**src/rtl/decap_ct_loader_pkg.sv**
```systemverilog
// Shared HQC parameters for the decapsulation ciphertext loader: load-type
// encodings, FSM states and per-parameter-set u/v RAM depths.
package decap_ct_loader_pkg;

  localparam int CT_WORD_W = 32;

  typedef enum logic [1:0] {
    LD_NONE = 2'd0,
    LD_D    = 2'd1,
    LD_U    = 2'd2,
    LD_V    = 2'd3
  } ld_type_e;

  typedef enum logic [1:0] {
    IDLE  = 2'd0,
    LOAD  = 2'd1,
    WRITE = 2'd2,
    DONE  = 2'd3
  } state_e;

  localparam int HQC128_N    = 17669;
  localparam int HQC128_N1N2 = 17664;
  localparam int HQC192_N    = 35851;
  localparam int HQC192_N1N2 = 35840;
  localparam int HQC256_N    = 57637;
  localparam int HQC256_N1N2 = 57600;

  function automatic int ceil_div(input int a, input int b);
    return (a + b - 1) / b;
  endfunction

  // Depths assume the 128-bit decap RAM word the core is built around.
  localparam int HQC128_RAMDEPTH = ceil_div(HQC128_N, 128);
  localparam int HQC192_RAMDEPTH = ceil_div(HQC192_N, 128);
  localparam int HQC256_RAMDEPTH = ceil_div(HQC256_N, 128);
  localparam int HQC128_V_DEPTH  = ceil_div(HQC128_N1N2, 128);
  localparam int HQC192_V_DEPTH  = ceil_div(HQC192_N1N2, 128);
  localparam int HQC256_V_DEPTH  = ceil_div(HQC256_N1N2, 128);

endpackage

```
**src/rtl/word_packer_32to128.sv**
```systemverilog
// Packs 32-bit ciphertext words into one RAM-width beat, word k landing at
// bits [32k+31:32k]; in single mode each word is zero-extended on its own.
module word_packer_32to128
  import decap_ct_loader_pkg::*;
#(
  parameter int WIDTH = 128
) (
  input  logic                 clk,
  input  logic                 rst,
  input  logic                 clear,
  input  logic                 load,
  input  logic                 single,
  input  logic [CT_WORD_W-1:0] din,
  output logic [WIDTH-1:0]     data,
  output logic                 beat_done
);

  localparam int WORDS = WIDTH / CT_WORD_W;
  localparam int CW    = (WORDS > 1) ? $clog2(WORDS) : 1;

  logic [CW-1:0] word_cnt;

  assign beat_done = load && (single || (word_cnt == CW'(WORDS - 1)));

  // NOTE: registers use non-blocking assignments so every flop samples the
  // pre-edge values; blocking here would create order-dependent simulation.
  always_ff @(posedge clk or posedge rst) begin
    if (rst) begin
      data     <= '0;
      word_cnt <= '0;
    end else if (clear) begin
      data     <= '0;
      word_cnt <= '0;
    end else if (load) begin
      if (single) begin
        data <= {{(WIDTH - CT_WORD_W){1'b0}}, din};
      end else begin
        for (int k = 0; k < WORDS; k++) begin
          if (word_cnt == CW'(k)) data[k*CT_WORD_W +: CT_WORD_W] <= din;
        end
        word_cnt <= (word_cnt == CW'(WORDS - 1)) ? '0 : word_cnt + CW'(1);
      end
    end
  end

endmodule

```
**src/rtl/decap_ct_loader.sv**
```systemverilog
// Streams 32-bit ciphertext words (d, u or v) into the decap core's input RAM,
// one RAM word per WRITE cycle at consecutive addresses from 0.
module decap_ct_loader
  import decap_ct_loader_pkg::*;
#(
  parameter string parameter_set = "hqc256",
  parameter int    RAMWIDTH      = 128,
  parameter int    RAMDEPTH      = (parameter_set == "hqc128") ? HQC128_RAMDEPTH :
                                   (parameter_set == "hqc192") ? HQC192_RAMDEPTH :
                                                                 HQC256_RAMDEPTH,
  parameter int    V_DEPTH       = (parameter_set == "hqc128") ? HQC128_V_DEPTH :
                                   (parameter_set == "hqc192") ? HQC192_V_DEPTH :
                                                                 HQC256_V_DEPTH,
  parameter int    D_DEPTH       = 16,
  parameter int    LOG_RAMDEPTH  = $clog2(RAMDEPTH)
) (
  input  logic                    clk,
  input  logic                    rst,
  input  logic                    start,
  input  logic [1:0]              ld_type,
  input  logic [31:0]             din,
  input  logic                    din_valid,
  output logic                    din_ready,
  output logic [1:0]              decap_in_type,
  output logic [RAMWIDTH-1:0]     decap_in,
  output logic [LOG_RAMDEPTH-1:0] decap_in_addr,
  output logic                    decap_in_wen,
  output logic                    busy,
  output logic                    done
);

  state_e                  state, state_nxt;
  logic [1:0]              type_q;
  logic [LOG_RAMDEPTH-1:0] beat_cnt;
  logic [LOG_RAMDEPTH-1:0] last_beat;
  logic                    start_ok;
  logic                    accept;
  logic                    beat_done;

  assign start_ok = (state == IDLE) && start;
  assign accept   = din_valid && din_ready;

  // Outputs decode straight from the state register, so reset silences them
  // in the same cycle it is asserted.
  assign din_ready     = (state == LOAD);
  assign busy          = (state == LOAD) || (state == WRITE);
  assign decap_in_wen  = (state == WRITE);
  assign done          = (state == DONE);
  assign decap_in_type = type_q;
  assign decap_in_addr = beat_cnt;

  // NOTE: every variable written in a combinational block gets a default
  // first; a path that skips the assignment would infer a latch.
  always_comb begin
    last_beat = '0;
    case (ld_type_e'(type_q))
      LD_D:    last_beat = LOG_RAMDEPTH'(D_DEPTH - 1);
      LD_U:    last_beat = LOG_RAMDEPTH'(RAMDEPTH - 1);
      LD_V:    last_beat = LOG_RAMDEPTH'(V_DEPTH - 1);
      default: last_beat = '0;
    endcase
  end

  always_ff @(posedge clk or posedge rst) begin
    if (rst) state <= IDLE;
    else     state <= state_nxt;
  end

  always_comb begin
    state_nxt = state;
    case (state)
      IDLE: begin
        if (start) state_nxt = (ld_type_e'(ld_type) == LD_NONE) ? DONE : LOAD;
      end
      LOAD: begin
        if (beat_done) state_nxt = WRITE;
      end
      WRITE: begin
        state_nxt = (beat_cnt == last_beat) ? DONE : LOAD;
      end
      DONE: begin
        state_nxt = IDLE;
      end
      default: state_nxt = IDLE;
    endcase
  end

  // NOTE: only control and datapath registers sit here and all of them take
  // the async reset, so a reset mid-load leaves no stale address or type.
  always_ff @(posedge clk or posedge rst) begin
    if (rst) begin
      type_q   <= '0;
      beat_cnt <= '0;
    end else if (start_ok) begin
      type_q   <= ld_type;
      beat_cnt <= '0;
    end else if ((state == WRITE) && (beat_cnt != last_beat)) begin
      beat_cnt <= beat_cnt + LOG_RAMDEPTH'(1);
    end
  end

  word_packer_32to128 #(
    .WIDTH(RAMWIDTH)
  ) u_packer (
    .clk       (clk),
    .rst       (rst),
    .clear     (start_ok),
    .load      (accept),
    .single    (ld_type_e'(type_q) == LD_D),
    .din       (din),
    .data      (decap_in),
    .beat_done (beat_done)
  );

endmodule
```
**config.mk**
```make
export PLATFORM = ihp-sg13g2
export DESIGN_NAME = decap_ct_loader
export DESIGN_NICKNAME = d
export VERILOG_FILES = /design/src/rtl/decap_ct_loader_pkg.sv /design/src/rtl/word_packer_32to128.sv /design/src/rtl/decap_ct_loader.sv
export SDC_FILE = /design/constraint.sdc
export NUM_CORES = 1
export LEC_CHECK = 0
export BUFFER_PORTS_ARGS = -buffer_cell sg13g2_buf_4
export CAP_MARGIN = 10
export CORE_ASPECT_RATIO = 0.9
export CORE_MARGIN = 20
export CORE_UTILIZATION = 53
export DETAILED_ROUTE_END_ITERATION = 8
export PLACE_DENSITY_LB_ADDON = 0.05
export SLEW_MARGIN = 15
export SYNTH_ARGS = -nofsm -noshare
export SYNTH_HDL_FRONTEND = slang
export SYNTH_SLANG_ARGS = --single-unit
export TNS_END_PERCENT = 50
```
**constraint.sdc**
```tcl
create_clock -name clk -period 3.98 [get_ports clk]
set_clock_uncertainty 0.2 [all_clocks]
set_input_delay 0.796 -clock clk [delete_from_list [all_inputs] [get_ports clk]]
set_output_delay 0.796 -clock clk [all_outputs]
set_load 0.1 [all_outputs]
```
Word level (Yosys, flattened, before mapping)

Cells that the tools add are included.

Equality and inequality tests: 14
Add/sub/neg operators: 2
Muxes and demuxes: 19
Reduce and logical (&&, ||, !) cells: 21

Operator list:

| kind                                                             | count |
|---|---|
| 128-bit 2-to-1 mux                                               | 3 |
| 32-bit 2-to-1 mux                                                | 4 |
| 9-bit one-hot mux with 3 select lines                            | 1 |
| 9-bit 2-to-1 mux                                                 | 2 |
| 2-bit 2-to-1 mux                                                 | 8 |
| 2-bit == test (second input constant)                            | 6 |
| 2-bit AND reduction                                              | 6 |
| 3-bit nonzero test                                               | 4 |
| 9-bit by 1-bit adder with 9-bit output (second input constant)   | 1 |
| 9-bit == test                                                    | 1 |
| 9-bit != test                                                    | 1 |
| 2-bit one-hot mux with 4 select lines                            | 1 |
| 2-bit by 1-bit == test with 1-bit output (second input constant) | 3 |
| 2-bit zero test                                                  | 3 |
| 1-bit logical AND                                                | 4 |
| 2-bit != test (second input constant)                            | 2 |
| 2-bit nonzero test                                               | 2 |
| 2-bit by 1-bit adder with 2-bit output (second input constant)   | 1 |
| 1-bit logical OR                                                 | 2 |
| 2-bit by 1-bit != test with 1-bit output (second input constant) | 1 |

Register bits after elaboration: 143

Depth between registers and ports, before layout

Gate-level depths: netlist (run 1).

Depth after elaboration: 6
Mapped depth: 10
Mapped depth without buffers: 6

Cells and area by module

From an unflattened synthesis (run 1), not the netlist that was laid out.

Cells, all modules: 559
Area, all modules: 10986.8 um^2

Modules (own cells, without submodules):

| module              | instances | area each (um^2) | cells an instance | sequential area each (um^2) |
|---|---|---|---|---|
| word_packer_32to128 | 1         | 9626.0           | 473               | 6368.5 |
| decap_ct_loader     | 1         | 1360.8           | 86                | 636.9 |

Worst setup path before layout (run 1)

No wires, ideal clock.

Path type: reg-to-output
From: register state[1]
To: output port busy
Data required time: 2.984 ns
Buffers on the path: 0
Data arrival time: 1.459 ns
Cell stages (with the launch flop): 4
Slack: 1.525 ns
Cell sequence: dfrbpq_1 > inv_1 > nor2_1 > or2_1

Cells in the longest elaborated chain, start to end: 2
Elaborated cells between the ends (all ways): 3
Classes of those cells: 2 x eq/ne; 1 x reduce/logical

RTL lines:

| element                | line                  | RTL |
|---|---|---|
| from (decl)            | decap_ct_loader.sv:32 | `state_e state, state_nxt;` |
| from (signal assigned) | decap_ct_loader.sv:66 | `else state <= state_nxt;` |
| 2-bit == test          | --                    |  |
| via decap_in_wen       | decap_ct_loader.sv:27 | `output logic decap_in_wen,` |
| 1-bit logical OR       | decap_ct_loader.sv:46 | `assign busy = (state == LOAD) \|\| (state == WRITE);` |
| to (decl)              | decap_ct_loader.sv:28 | `output logic busy,` |

The timed path passes the listed nets, and every way through them passes these cells.

Worst setup path after layout (run 1)

From: register state[1]
To: output port busy

Cells in the longest elaborated chain, start to end: 2
Elaborated cells between the ends (all ways): 3
Classes of those cells: 2 x eq/ne; 1 x reduce/logical

RTL lines:

| element                                                                   | line |
|---|---|
| 2-bit by 1-bit == test with 1-bit output or 2-bit == test (tied branches) | decap_ct_loader.sv:46 |
| 1-bit logical OR *                                                        | decap_ct_loader.sv:46 |

Mark *: on every way between the ends. The rest lies on a longest branch, timed or not.

==> run metrics, run 1 <==
DR pass1 iterations 4; crit path DAT 1.17 ns; wire length on Metal2 13.7 mm; gpl congestion 0.533; DR WL Metal4 427 um; status complete, but fails checks; first-pass GRT wire length 40.6 mm; sequential fraction of the synthesis area 0.616; Port Buf Inserts 180; top-area cell type share of the netlist area 0.616; vias per inst 5.95; CP max stage cell dfrbpq_1; Synth top cells by count dfrbpq_1, nand2_1, o21ai_1, nand3_1, inv_1; Tightest Pin Transition 0.288 ns; WL/cell 29.0 um; Routed WL 26.5 mm; initial antenna violation count 0; min cycle time layout 2.17 ns; Power Total 8.56 mW; routed length on Metal3 12.3 mm; Die W 194 um; flops & latches, synth 143; Core Rows 36; maximum VDD drop 9.59 mV; Area contributors post-synth dfrbpq_1, nand2_1, o21ai_1; critical path class reg2out; PD cells 550 nW/um2; PostCTS Resize Cnt 0; max_slew headroom 0.885; Critical Path RT 2.98 ns; post-CTS setup buffers 0; post-synth design cell area 11400 um2; gr ovfl total 0; global-route usage over all layers 0.104; fin. max-slew vios 0; main flop type after synthesis dfrbpq_1; worst-skew pair later-pin latency 0.37 ns; CTS tree done; Fin. Hold Viols 0; max cap viols 0; hold_buf cts 0; Post-Synthesis Cells 637; antenna-violating nets left 0; area delta synth->final 36.9%; H-tree depth 5; cell family with most CP delay simple AND/OR/NAND/NOR gates; delay of the slowest critical-path stage 0.23 ns; clk sinks 143; gr busiest metal Metal2; num ports 181; DR vias 5426; hold_ws 0.0863 ns; CP Launch Type register; Peak Freq 461 MHz; crit-path max FO 5; Num CTS Buffers 49; Tap Count 0; post-synthesis cell type count 32; grt Metal2 use 0.250; final HPWL from detailed placement 21.0 mm; cell with the most instances after synthesis dfrbpq_1; Clock transition at path regs 0.02 ns; period utilization 0.545; n_diodes 0; RSZ-0062 raised after global routing false; syn nets 675; fraction of layout cells with a size suffix above 1 0.258; CP Capture Type output port; Leak 477 nW; initial DRC count 251; failing checks fanout limit; CP Cell Sequence inv_1, nor2_1, or2_1, buf_4; Starting Density 0.542; Root Buffer buf_8; max-fanout violation count 1; largest net degree at the start of global routing 17; vias in the first global route 5652; setup total negative slack 0 ns; Die H 179 um; layout net count 937; Synth area leader dfrbpq_1; Max clock buf depth 3; worst hold path class reg2reg; Ys Warns 1; die area 34800 um2; setup violators final 0; Metal4 GRT Util 0.00117; DR DRC count 0; syn avg cell area 17.8 um2; filler cell count 900; crit path buf inv count 2; Core ar. 21000 um2; GR Util Metal3 0.172
==> registers in the layout, indices dropped and copies added, names as in the netlist <==
name	cells
state	2
decap_in_type	2
u_packer.word_cnt	2
u_packer.data	128
decap_in_addr	9
==> report_power, final <==
group          internal (mW)  switching, mW
combinational          0.938           2.86
clock                   1.20          0.506
sequential              2.80          0.258
total                   4.94           3.62
==> metal layers <==
metal   share of wire  vias to the layer above
Metal4          0.016                        2
Metal3           0.47                       75
Metal1              -                     2779
Metal2           0.52                     2570
Metal5        0.00011                        -
==> worst paths after layout <==
| path | to | slack (ns) | cells past startpoint | from |
|---|---|---|---|---|
| setup / recovery | busy | 1.81 | 4 | state[1]$_DFFE_PP0P_ |
| hold / removal | u_packer.data[83]$_DFFE_PP0P_ | 0.09 | 2 | u_packer.data[83]$_DFFE_PP0P_ |
| setup reg to reg | decap_in_addr[6]$_DFFE_PP0P_ | 1.99 | 8 | decap_in_type[1]$_DFFE_PP0P_ |
| hold reg to reg | u_packer.data[83]$_DFFE_PP0P_ | 0.09 | 2 | u_packer.data[83]$_DFFE_PP0P_ |
| max in group asynchronous | u_packer.data[113]$_DFFE_PP0P_ | 2.01 | 6 | rst |
| min in group asynchronous | u_packer.data[96]$_DFFE_PP0P_ | 0.58 | 2 | rst |
==> layout make-up <==
cell class | instances | area (um2) | area share
timing repair buffer | 263 | 3220 | 0.207
multi-input combinational | 402 | 3540 | 0.228
clock buffer | 49 | 1500 | 0.0966
clock inverter | 15 | 81.6 | 0.00525
inverter | 40 | 218 | 0.0140
sequential | 143 | 7010 | 0.450
==> tightest hold or removal path, delay by kind of cell, from the launching register on <==
| family | cells | cell delay [ns] |
|---|---|---|
| flip-flops | 1 | 0.17 |
| AND/OR/NAND/NOR | 1 | 0.04 |
| AO/OA/AOI/OAI | 1 | 0.04 |
==> metrics by stage <==
stage               std cells  setup slack, ns  instance area (um2)  utilization
global route              912             1.70                15600        0.742
CTS                       912             1.80                15600        0.742
detailed placement        848             1.47                14000        0.667
floorplan                 637            0.337                11400            -
finish                    912             1.81                15600        0.742
global placement          848             1.56                14000        0.667
==> cells in the final DEF, fill, tap and decap left out, types with 3 or more instances in the layout <==
cell      count
buf_4       180
dfrbpq_1    143
nand2_1     136
o21ai_1     106
buf_1        83
nand3_1      66
inv_1        55
a21oi_1      37
buf_8        33
buf_16       16
nor2_1        8
nor3_1        8
a21o_1        5
mux2_1        5
nand4_1       3
nand3b_1      3
nor2b_1       3
nand2b_1      3
xor2_1        3
or3_1         3
==> cells by family (layout without fill, tap and decap cells) <==
family,count (synthesis),in the layout,share of synthesized area
simple gates,241,241,0.174
compound gates,151,151,0.123
flops,143,143,0.616
buf+inv,92,367,0.0723
xor+xnor,5,5,0.00638
mux,5,5,0.00798
Power figures use the tool's default switching activity.
==> run 2, diff against run 1 <==
==> constraint.sdc (replaced) <==
create_clock -name clk -period 2 [get_ports clk]
set_clock_uncertainty 0.2 [all_clocks]
set_input_delay 0.4 -clock clk [delete_from_list [all_inputs] [get_ports clk]]
set_output_delay 0.4 -clock clk [all_outputs]
set_load 0.1 [all_outputs]
==> run metrics, run 2 (synthesized netlist as in run 1, its figures left out) <==
status complete, but fails checks; failing checks fanout limit; DR vias 5525 (+1.8%); gpl congestion 0.547 (+2.7%); CP Launch Type register; Port Buf Inserts 180 (unchanged); crit path DAT 1.79 ns (+0.62 ns); placed cells 866 (+2.1%); Die W 194 um (unchanged); max-fanout violation count 1 (unchanged); fraction of layout cells with a size suffix above 1 0.265 (+0.00752); Num CTS Buffers 49 (unchanged); WL/cell 29.0 um (about the same); Largest Register u_packer.data; max_slew headroom 0.845 (-0.0398); Die H 179 um (unchanged); critical path class reg2reg; Root Buffer buf_8; Tightest Pin Transition 0.388 ns (+0.0998 ns); max reg flops 128 (unchanged); fin. max-slew vios 0 (unchanged); Critical Path RT 2.04 ns (-0.94 ns); crit-path max FO 8 (+3); num ports 181 (unchanged); gr ovfl total 0 (unchanged); initial antenna violation count 0 (unchanged); layout net count 979 (+4.5%); most frequent cells in the layout buf_4, dfrbpq_1, nand2_1, o21ai_1, buf_1; area of the multi-input gates 3550 um2 (+0.10%); filler cell count 874 (-2.9%); setup total negative slack 0 ns (unchanged); max cap viols 0 (unchanged); Max clock buf depth 3 (unchanged); CTS tree done; antenna-violating nets left 0 (unchanged); Peak Freq 569 MHz; RSZ-0062 raised after global routing false; final HPWL from detailed placement 21.2 mm (+0.84%); setup violators final 0 (unchanged); Power Total 17.3 mW (+100%); area delta synth->final 42.3%; DR pass1 iterations 4 (unchanged); Starting Density 0.542 (unchanged); Placed Area 14200 um2 (+1.5%); largest net degree at the start of global routing 17 (unchanged); Core ar. 21000 um2 (unchanged); most common cell after layout, fill and taps aside buf_4; first-pass GRT wire length 41.5 mm (+2.3%); PD cells 1070 nW/um2 (+94%); die area 34800 um2 (unchanged); Layout Cells excl Fill 954 (+4.6%); initial DRC count 271 (+8.0%); Leak 451 nW (-5.3%); DR DRC count 0 (unchanged); PostCTS Resize Cnt 0 (unchanged); worst hold path class in2reg; Core Rows 36 (unchanged); H-tree depth 5 (unchanged); Tap Count 0 (unchanged); Clock transition at path regs 0.03 ns (about the same); clk sinks 143 (unchanged); worst-skew pair later-pin latency 0.36 ns (about the same); maximum VDD drop 27.5 mV (+190%); Routed WL 27.7 mm (+4.6%); global-route usage over all layers 0.107 (+0.00302); final instance area 16200 um2 (+3.9%); Fin. Hold Viols 0 (unchanged); n_diodes 0 (unchanged); CP Capture Type register; min cycle time layout 1.76 ns; vias in the first global route 5758 (+1.9%); period utilization 0.878; vias per inst 5.79 (-2.7%); Reg area 7010 um2 (unchanged)
==> run 2: changes by cell type in the layout (fill, tap and decap cells not counted), sizes merged <==
cell / change
buf: +18
dlygate4sd3: +24
==> run 2: repair_timing <==
item | CTS | global route
hold endpoints to repair | 22 | 8
hold buffers | 20 | 4
setup buffers | 0 | 0
setup endpoints to repair | 0 | 0
==> run 2: worst max-delay path: stages, from the launching register on <==
cell      delay, ns
dfrbpq_1       0.17
buf_1          0.11
nor2b_1        0.10
nor4_2         0.12
nand4_1        0.20
o21ai_1        0.20
buf_2          0.17
buf_1          0.17
o21ai_1        0.12
a21oi_2        0.07
==> run 2: worst paths after layout <==
kind / from / end / slack, ns / depth (start not counted)
max reg2reg: decap_in_type[0]$_DFFE_PP0P_ / decap_in_addr[3]$_DFFE_PP0P_ / 0.24 / 9
max in group asynchronous: rst / u_packer.data[42]$_DFFE_PP0P_ / 1.05 / 4
max: decap_in_type[0]$_DFFE_PP0P_ / decap_in_addr[3]$_DFFE_PP0P_ / 0.24 / 9
min reg2reg: u_packer.data[67]$_DFFE_PP0P_ / u_packer.data[67]$_DFFE_PP0P_ / 0.09 / 2
min in group asynchronous: rst / u_packer.data[58]$_DFFE_PP0P_ / 0.20 / 3
min: din[23] / u_packer.data[23]$_DFFE_PP0P_ / 0.02 / 3
==> run 2: area by class of cell <==
class                           instances  share of cell area
Sequential cell                       143               0.433
Inverter                               40              0.0138
Timing Repair Buffer                  305               0.236
Clock inverter                         15             0.00505
Clock buffer                           49              0.0930
Multi-Input combinational cell        402               0.219
==> run 2: metrics by stage <==
step | worst slack, ns | utilization | hold slack, ns
2_1_floorplan | 0.173 | - | 0.138
3_3_place_gp | 0.285 | 0.677 | 0.0737
3_5_place_dp | 0.232 | 0.677 | 0.0788
4_1_cts | 0.253 | 0.768 | 0.000518
5_1_grt | 0.106 | 0.771 | 0.00311
6_report | 0.244 | 0.771 | 0.0185
==> run 2: layer usage <==
layer,routed length (um),part of all wire,GRT usage
Metal5,0,0,0
Metal4,412,0.015,0
Metal3,12300,0.44,0.168
Metal2,15000,0.54,0.269
==> run 2: power breakdown <==
| group | total [mW] | internal, mW | switching, mW |
|---|---|---|---|
| clock network | 3.42 | 2.39 | 1.03 |
| logic | 7.76 | 2.00 | 5.76 |
| registers | 6.09 | 5.57 | 0.514 |
==> run 3, diff against run 2 <==
--- a/config.mk
+++ b/config.mk
@@ -15,5 +15,6 @@
 export SLEW_MARGIN = 15
 export SYNTH_ARGS = -nofsm -noshare
 export SYNTH_HDL_FRONTEND = slang
+export SYNTH_HIERARCHICAL = 1
 export SYNTH_SLANG_ARGS = --single-unit
 export TNS_END_PERCENT = 50
==> run metrics, run 3 <==
crit-path max FO 8 (unchanged); n_diodes 0 (unchanged); DR pass1 iterations 4 (unchanged); failing checks fanout limit; antenna-violating nets left 0 (unchanged); post-synthesis cell type count 33 (+3.1%); Ys Warns 4 (+3); syn nets 597 (-12%); setup violators final 0 (unchanged); Core Rows 35 (-2.8%); first-pass GRT wire length 39.0 mm (-6.2%); gpl congestion 0.557 (+1.8%); clk sinks 143 (unchanged); Starting Density 0.549 (+0.00707); maximum VDD drop 9.49 mV (-66%); Port Buf Inserts 180 (unchanged); CP Capture Type register; filler cell count 803 (-8.1%); worst hold path class in2reg; Root Buffer buf_8; Max clock buf depth 3 (unchanged); CP max stage cell nor4_2; worst-skew pair later-pin latency 0.36 ns (about the same); gr ovfl total 0 (unchanged); Tightest Pin Transition 0.334 ns (-0.0534 ns); most common cell after layout, fill and taps aside buf_4; cell with the most instances after synthesis dfrbpq_1; sequential fraction of the synthesis area 0.638 (+0.0214); die area 33900 um2 (-2.6%); max-fanout violation count 1 (unchanged); setup total negative slack 0 ns (unchanged); crit path DAT 1.92 ns (+0.13 ns); CTS tree done; CP Launch Type register; initial antenna violation count 0 (unchanged); WL/cell 30.4 um (+4.6%); Peak Freq 533 MHz (-6.3%); vias per inst 5.82 (+0.54%); max reg flops 128 (unchanged); crit-path most repeated cell and2_1; hold_ws 0.0205 ns (+0.00206 ns); post-CTS setup buffers 0 (unchanged); Routed WL 25.6 mm (-7.4%); post-synth design cell area 11000 um2 (-3.4%); period utilization 0.937 (+0.0591); final HPWL from detailed placement 20.0 mm (-5.8%); PD cells 884 nW/um2 (-17%); global-route usage over all layers 0.102 (-0.00441); area delta synth->final 40.0%; fraction of layout cells with a size suffix above 1 0.290 (+0.0247); Die W 192 um (-1.3%); Synth area leader dfrbpq_1; largest net degree at the start of global routing 17 (unchanged); final core occ 0.769 (-0.00221); top-area cell type share of the netlist area 0.638 (+0.0214); Die H 177 um (-1.3%); Largest Register u_packer/data; DR vias 4920 (-11%); RSZ-0062 raised after global routing false; flops & latches, synth 143 (unchanged); vias in the first global route 5335 (-7.3%); main flop type after synthesis dfrbpq_1; Fin. Hold Viols 0 (unchanged); num ports 181 (unchanged); Leak 436 nW (-3.4%); delay of the slowest critical-path stage 0.25 ns (+0.05 ns); max cap viols 0 (unchanged); Critical Path RT 2.05 ns (about the same); Post-Synthesis Cells 559 (-12%); initial DRC count 259 (-4.4%); Area contributors post-synth dfrbpq_1, a21o_1, and2_1; Clock transition at path regs 0.02 ns (about the same); syn avg cell area 19.7 um2 (+10%); PostCTS Resize Cnt 0 (unchanged); max_slew headroom 0.867 (+0.0213); critical path class reg2reg; layout net count 870 (-11%); CP Cell Sequence nand2b_1, inv_1, and2_1, nand2b_2, nor4_2, buf_8, buf_1, and2_1, a21o_1; DR DRC count 0 (unchanged); Synth top cells by count dfrbpq_1, inv_1, and2_1, a21o_1, o21ai_1; fin. max-slew vios 0 (unchanged); Num CTS Buffers 49 (unchanged); H-tree depth 5 (unchanged); Tap Count 0 (unchanged); min cycle time layout 1.87 ns (+0.118 ns); status complete, but fails checks; most frequent cells in the layout buf_4, dfrbpq_1, inv_1, and2_1, a21o_1; Core ar. 20000 um2 (-4.6%)
==> run 3: what timing repair did <==
action | CTS | global route
endpoints found under the setup margin | 0 | 0
hold buffers | 0 | 1
endpoints found under the hold margin | 0 | 1
==> run 3: where the power goes <==
| part | total, mW | internal [mW] | switching (mW) |
|---|---|---|---|
| logic | 4.87 | 1.32 | 3.56 |
| registers | 5.31 | 4.96 | 0.357 |
| clock network | 3.42 | 2.39 | 1.03 |
==> run 3: cells by family (layout without fill, tap and decap cells) <==
group | count (synthesis) | in the layout | synth area share
mux | 5 | 5 | 0.00826
xor+xnor | 6 | 6 | 0.00793
flops | 143 | 143 | 0.638
compound gates | 149 | 149 | 0.152
simple gates | 151 | 151 | 0.123
buf+inv | 105 | 391 | 0.0715
==> run 3: final timing paths <==
check                                               start                        endpoint  slack, ns  depth (start not counted)
hold / removal                                 ld_type[0]    decap_in_type[0]$_DFFE_PP0P_       0.02                          3
setup reg to reg                     state[0]$_DFFE_PP0P_   u_packer/data[45]$_DFFE_PP0P_       0.13                          9
setup / recovery                     state[0]$_DFFE_PP0P_   u_packer/data[45]$_DFFE_PP0P_       0.13                          9
hold reg to reg            u_packer/data[123]$_DFFE_PP0P_  u_packer/data[123]$_DFFE_PP0P_       0.08                          2
max in group asynchronous                             rst    u_packer/data[6]$_DFFE_PP0P_       0.95                          4
min in group asynchronous                             rst    decap_in_addr[5]$_DFFE_PP0P_       0.16                          2
==> run 3: layer usage <==
metal	vias up	wire length [um]	global-route usage
Metal1	2523	-	-
Metal2	2300	13300	0.253
Metal3	97	11700	0.165
Metal4	0	636	0.00106
Metal5	-	0	0
==> run 3: layout make-up <==
| cell class | count | area (um2) | area share |
|---|---|---|---|
| Sequential cell | 143 | 7010 | 0.455 |
| Multi-Input combinational cell | 311 | 3200 | 0.208 |
| Timing Repair Buffer | 251 | 3180 | 0.207 |
| Clock buffer | 49 | 1500 | 0.0978 |
| Inverter | 76 | 417 | 0.0271 |
| Clock inverter | 15 | 81.6 | 0.00531 |
==> run 3: critical path: cells and delay by family (launching register included) <==
kind / cells / cell delay (ns)
simple gates: 5 / 0.82
flops: 1 / 0.24
buf+inv: 3 / 0.42
compound gates: 1 / 0.07
==> run 3: per-stage QoR <==
step	power (mW)	setup slack, ns	cell area [um2]	cells
after floorplan	8.78	0.0547	11000	559
after global placement	10.2	0.225	13800	780
after detailed placement	10.2	0.132	13800	780
after CTS	13.7	0.142	15400	844
after global routing	14.0	0.00184	15400	845
final	13.6	0.125	15400	845
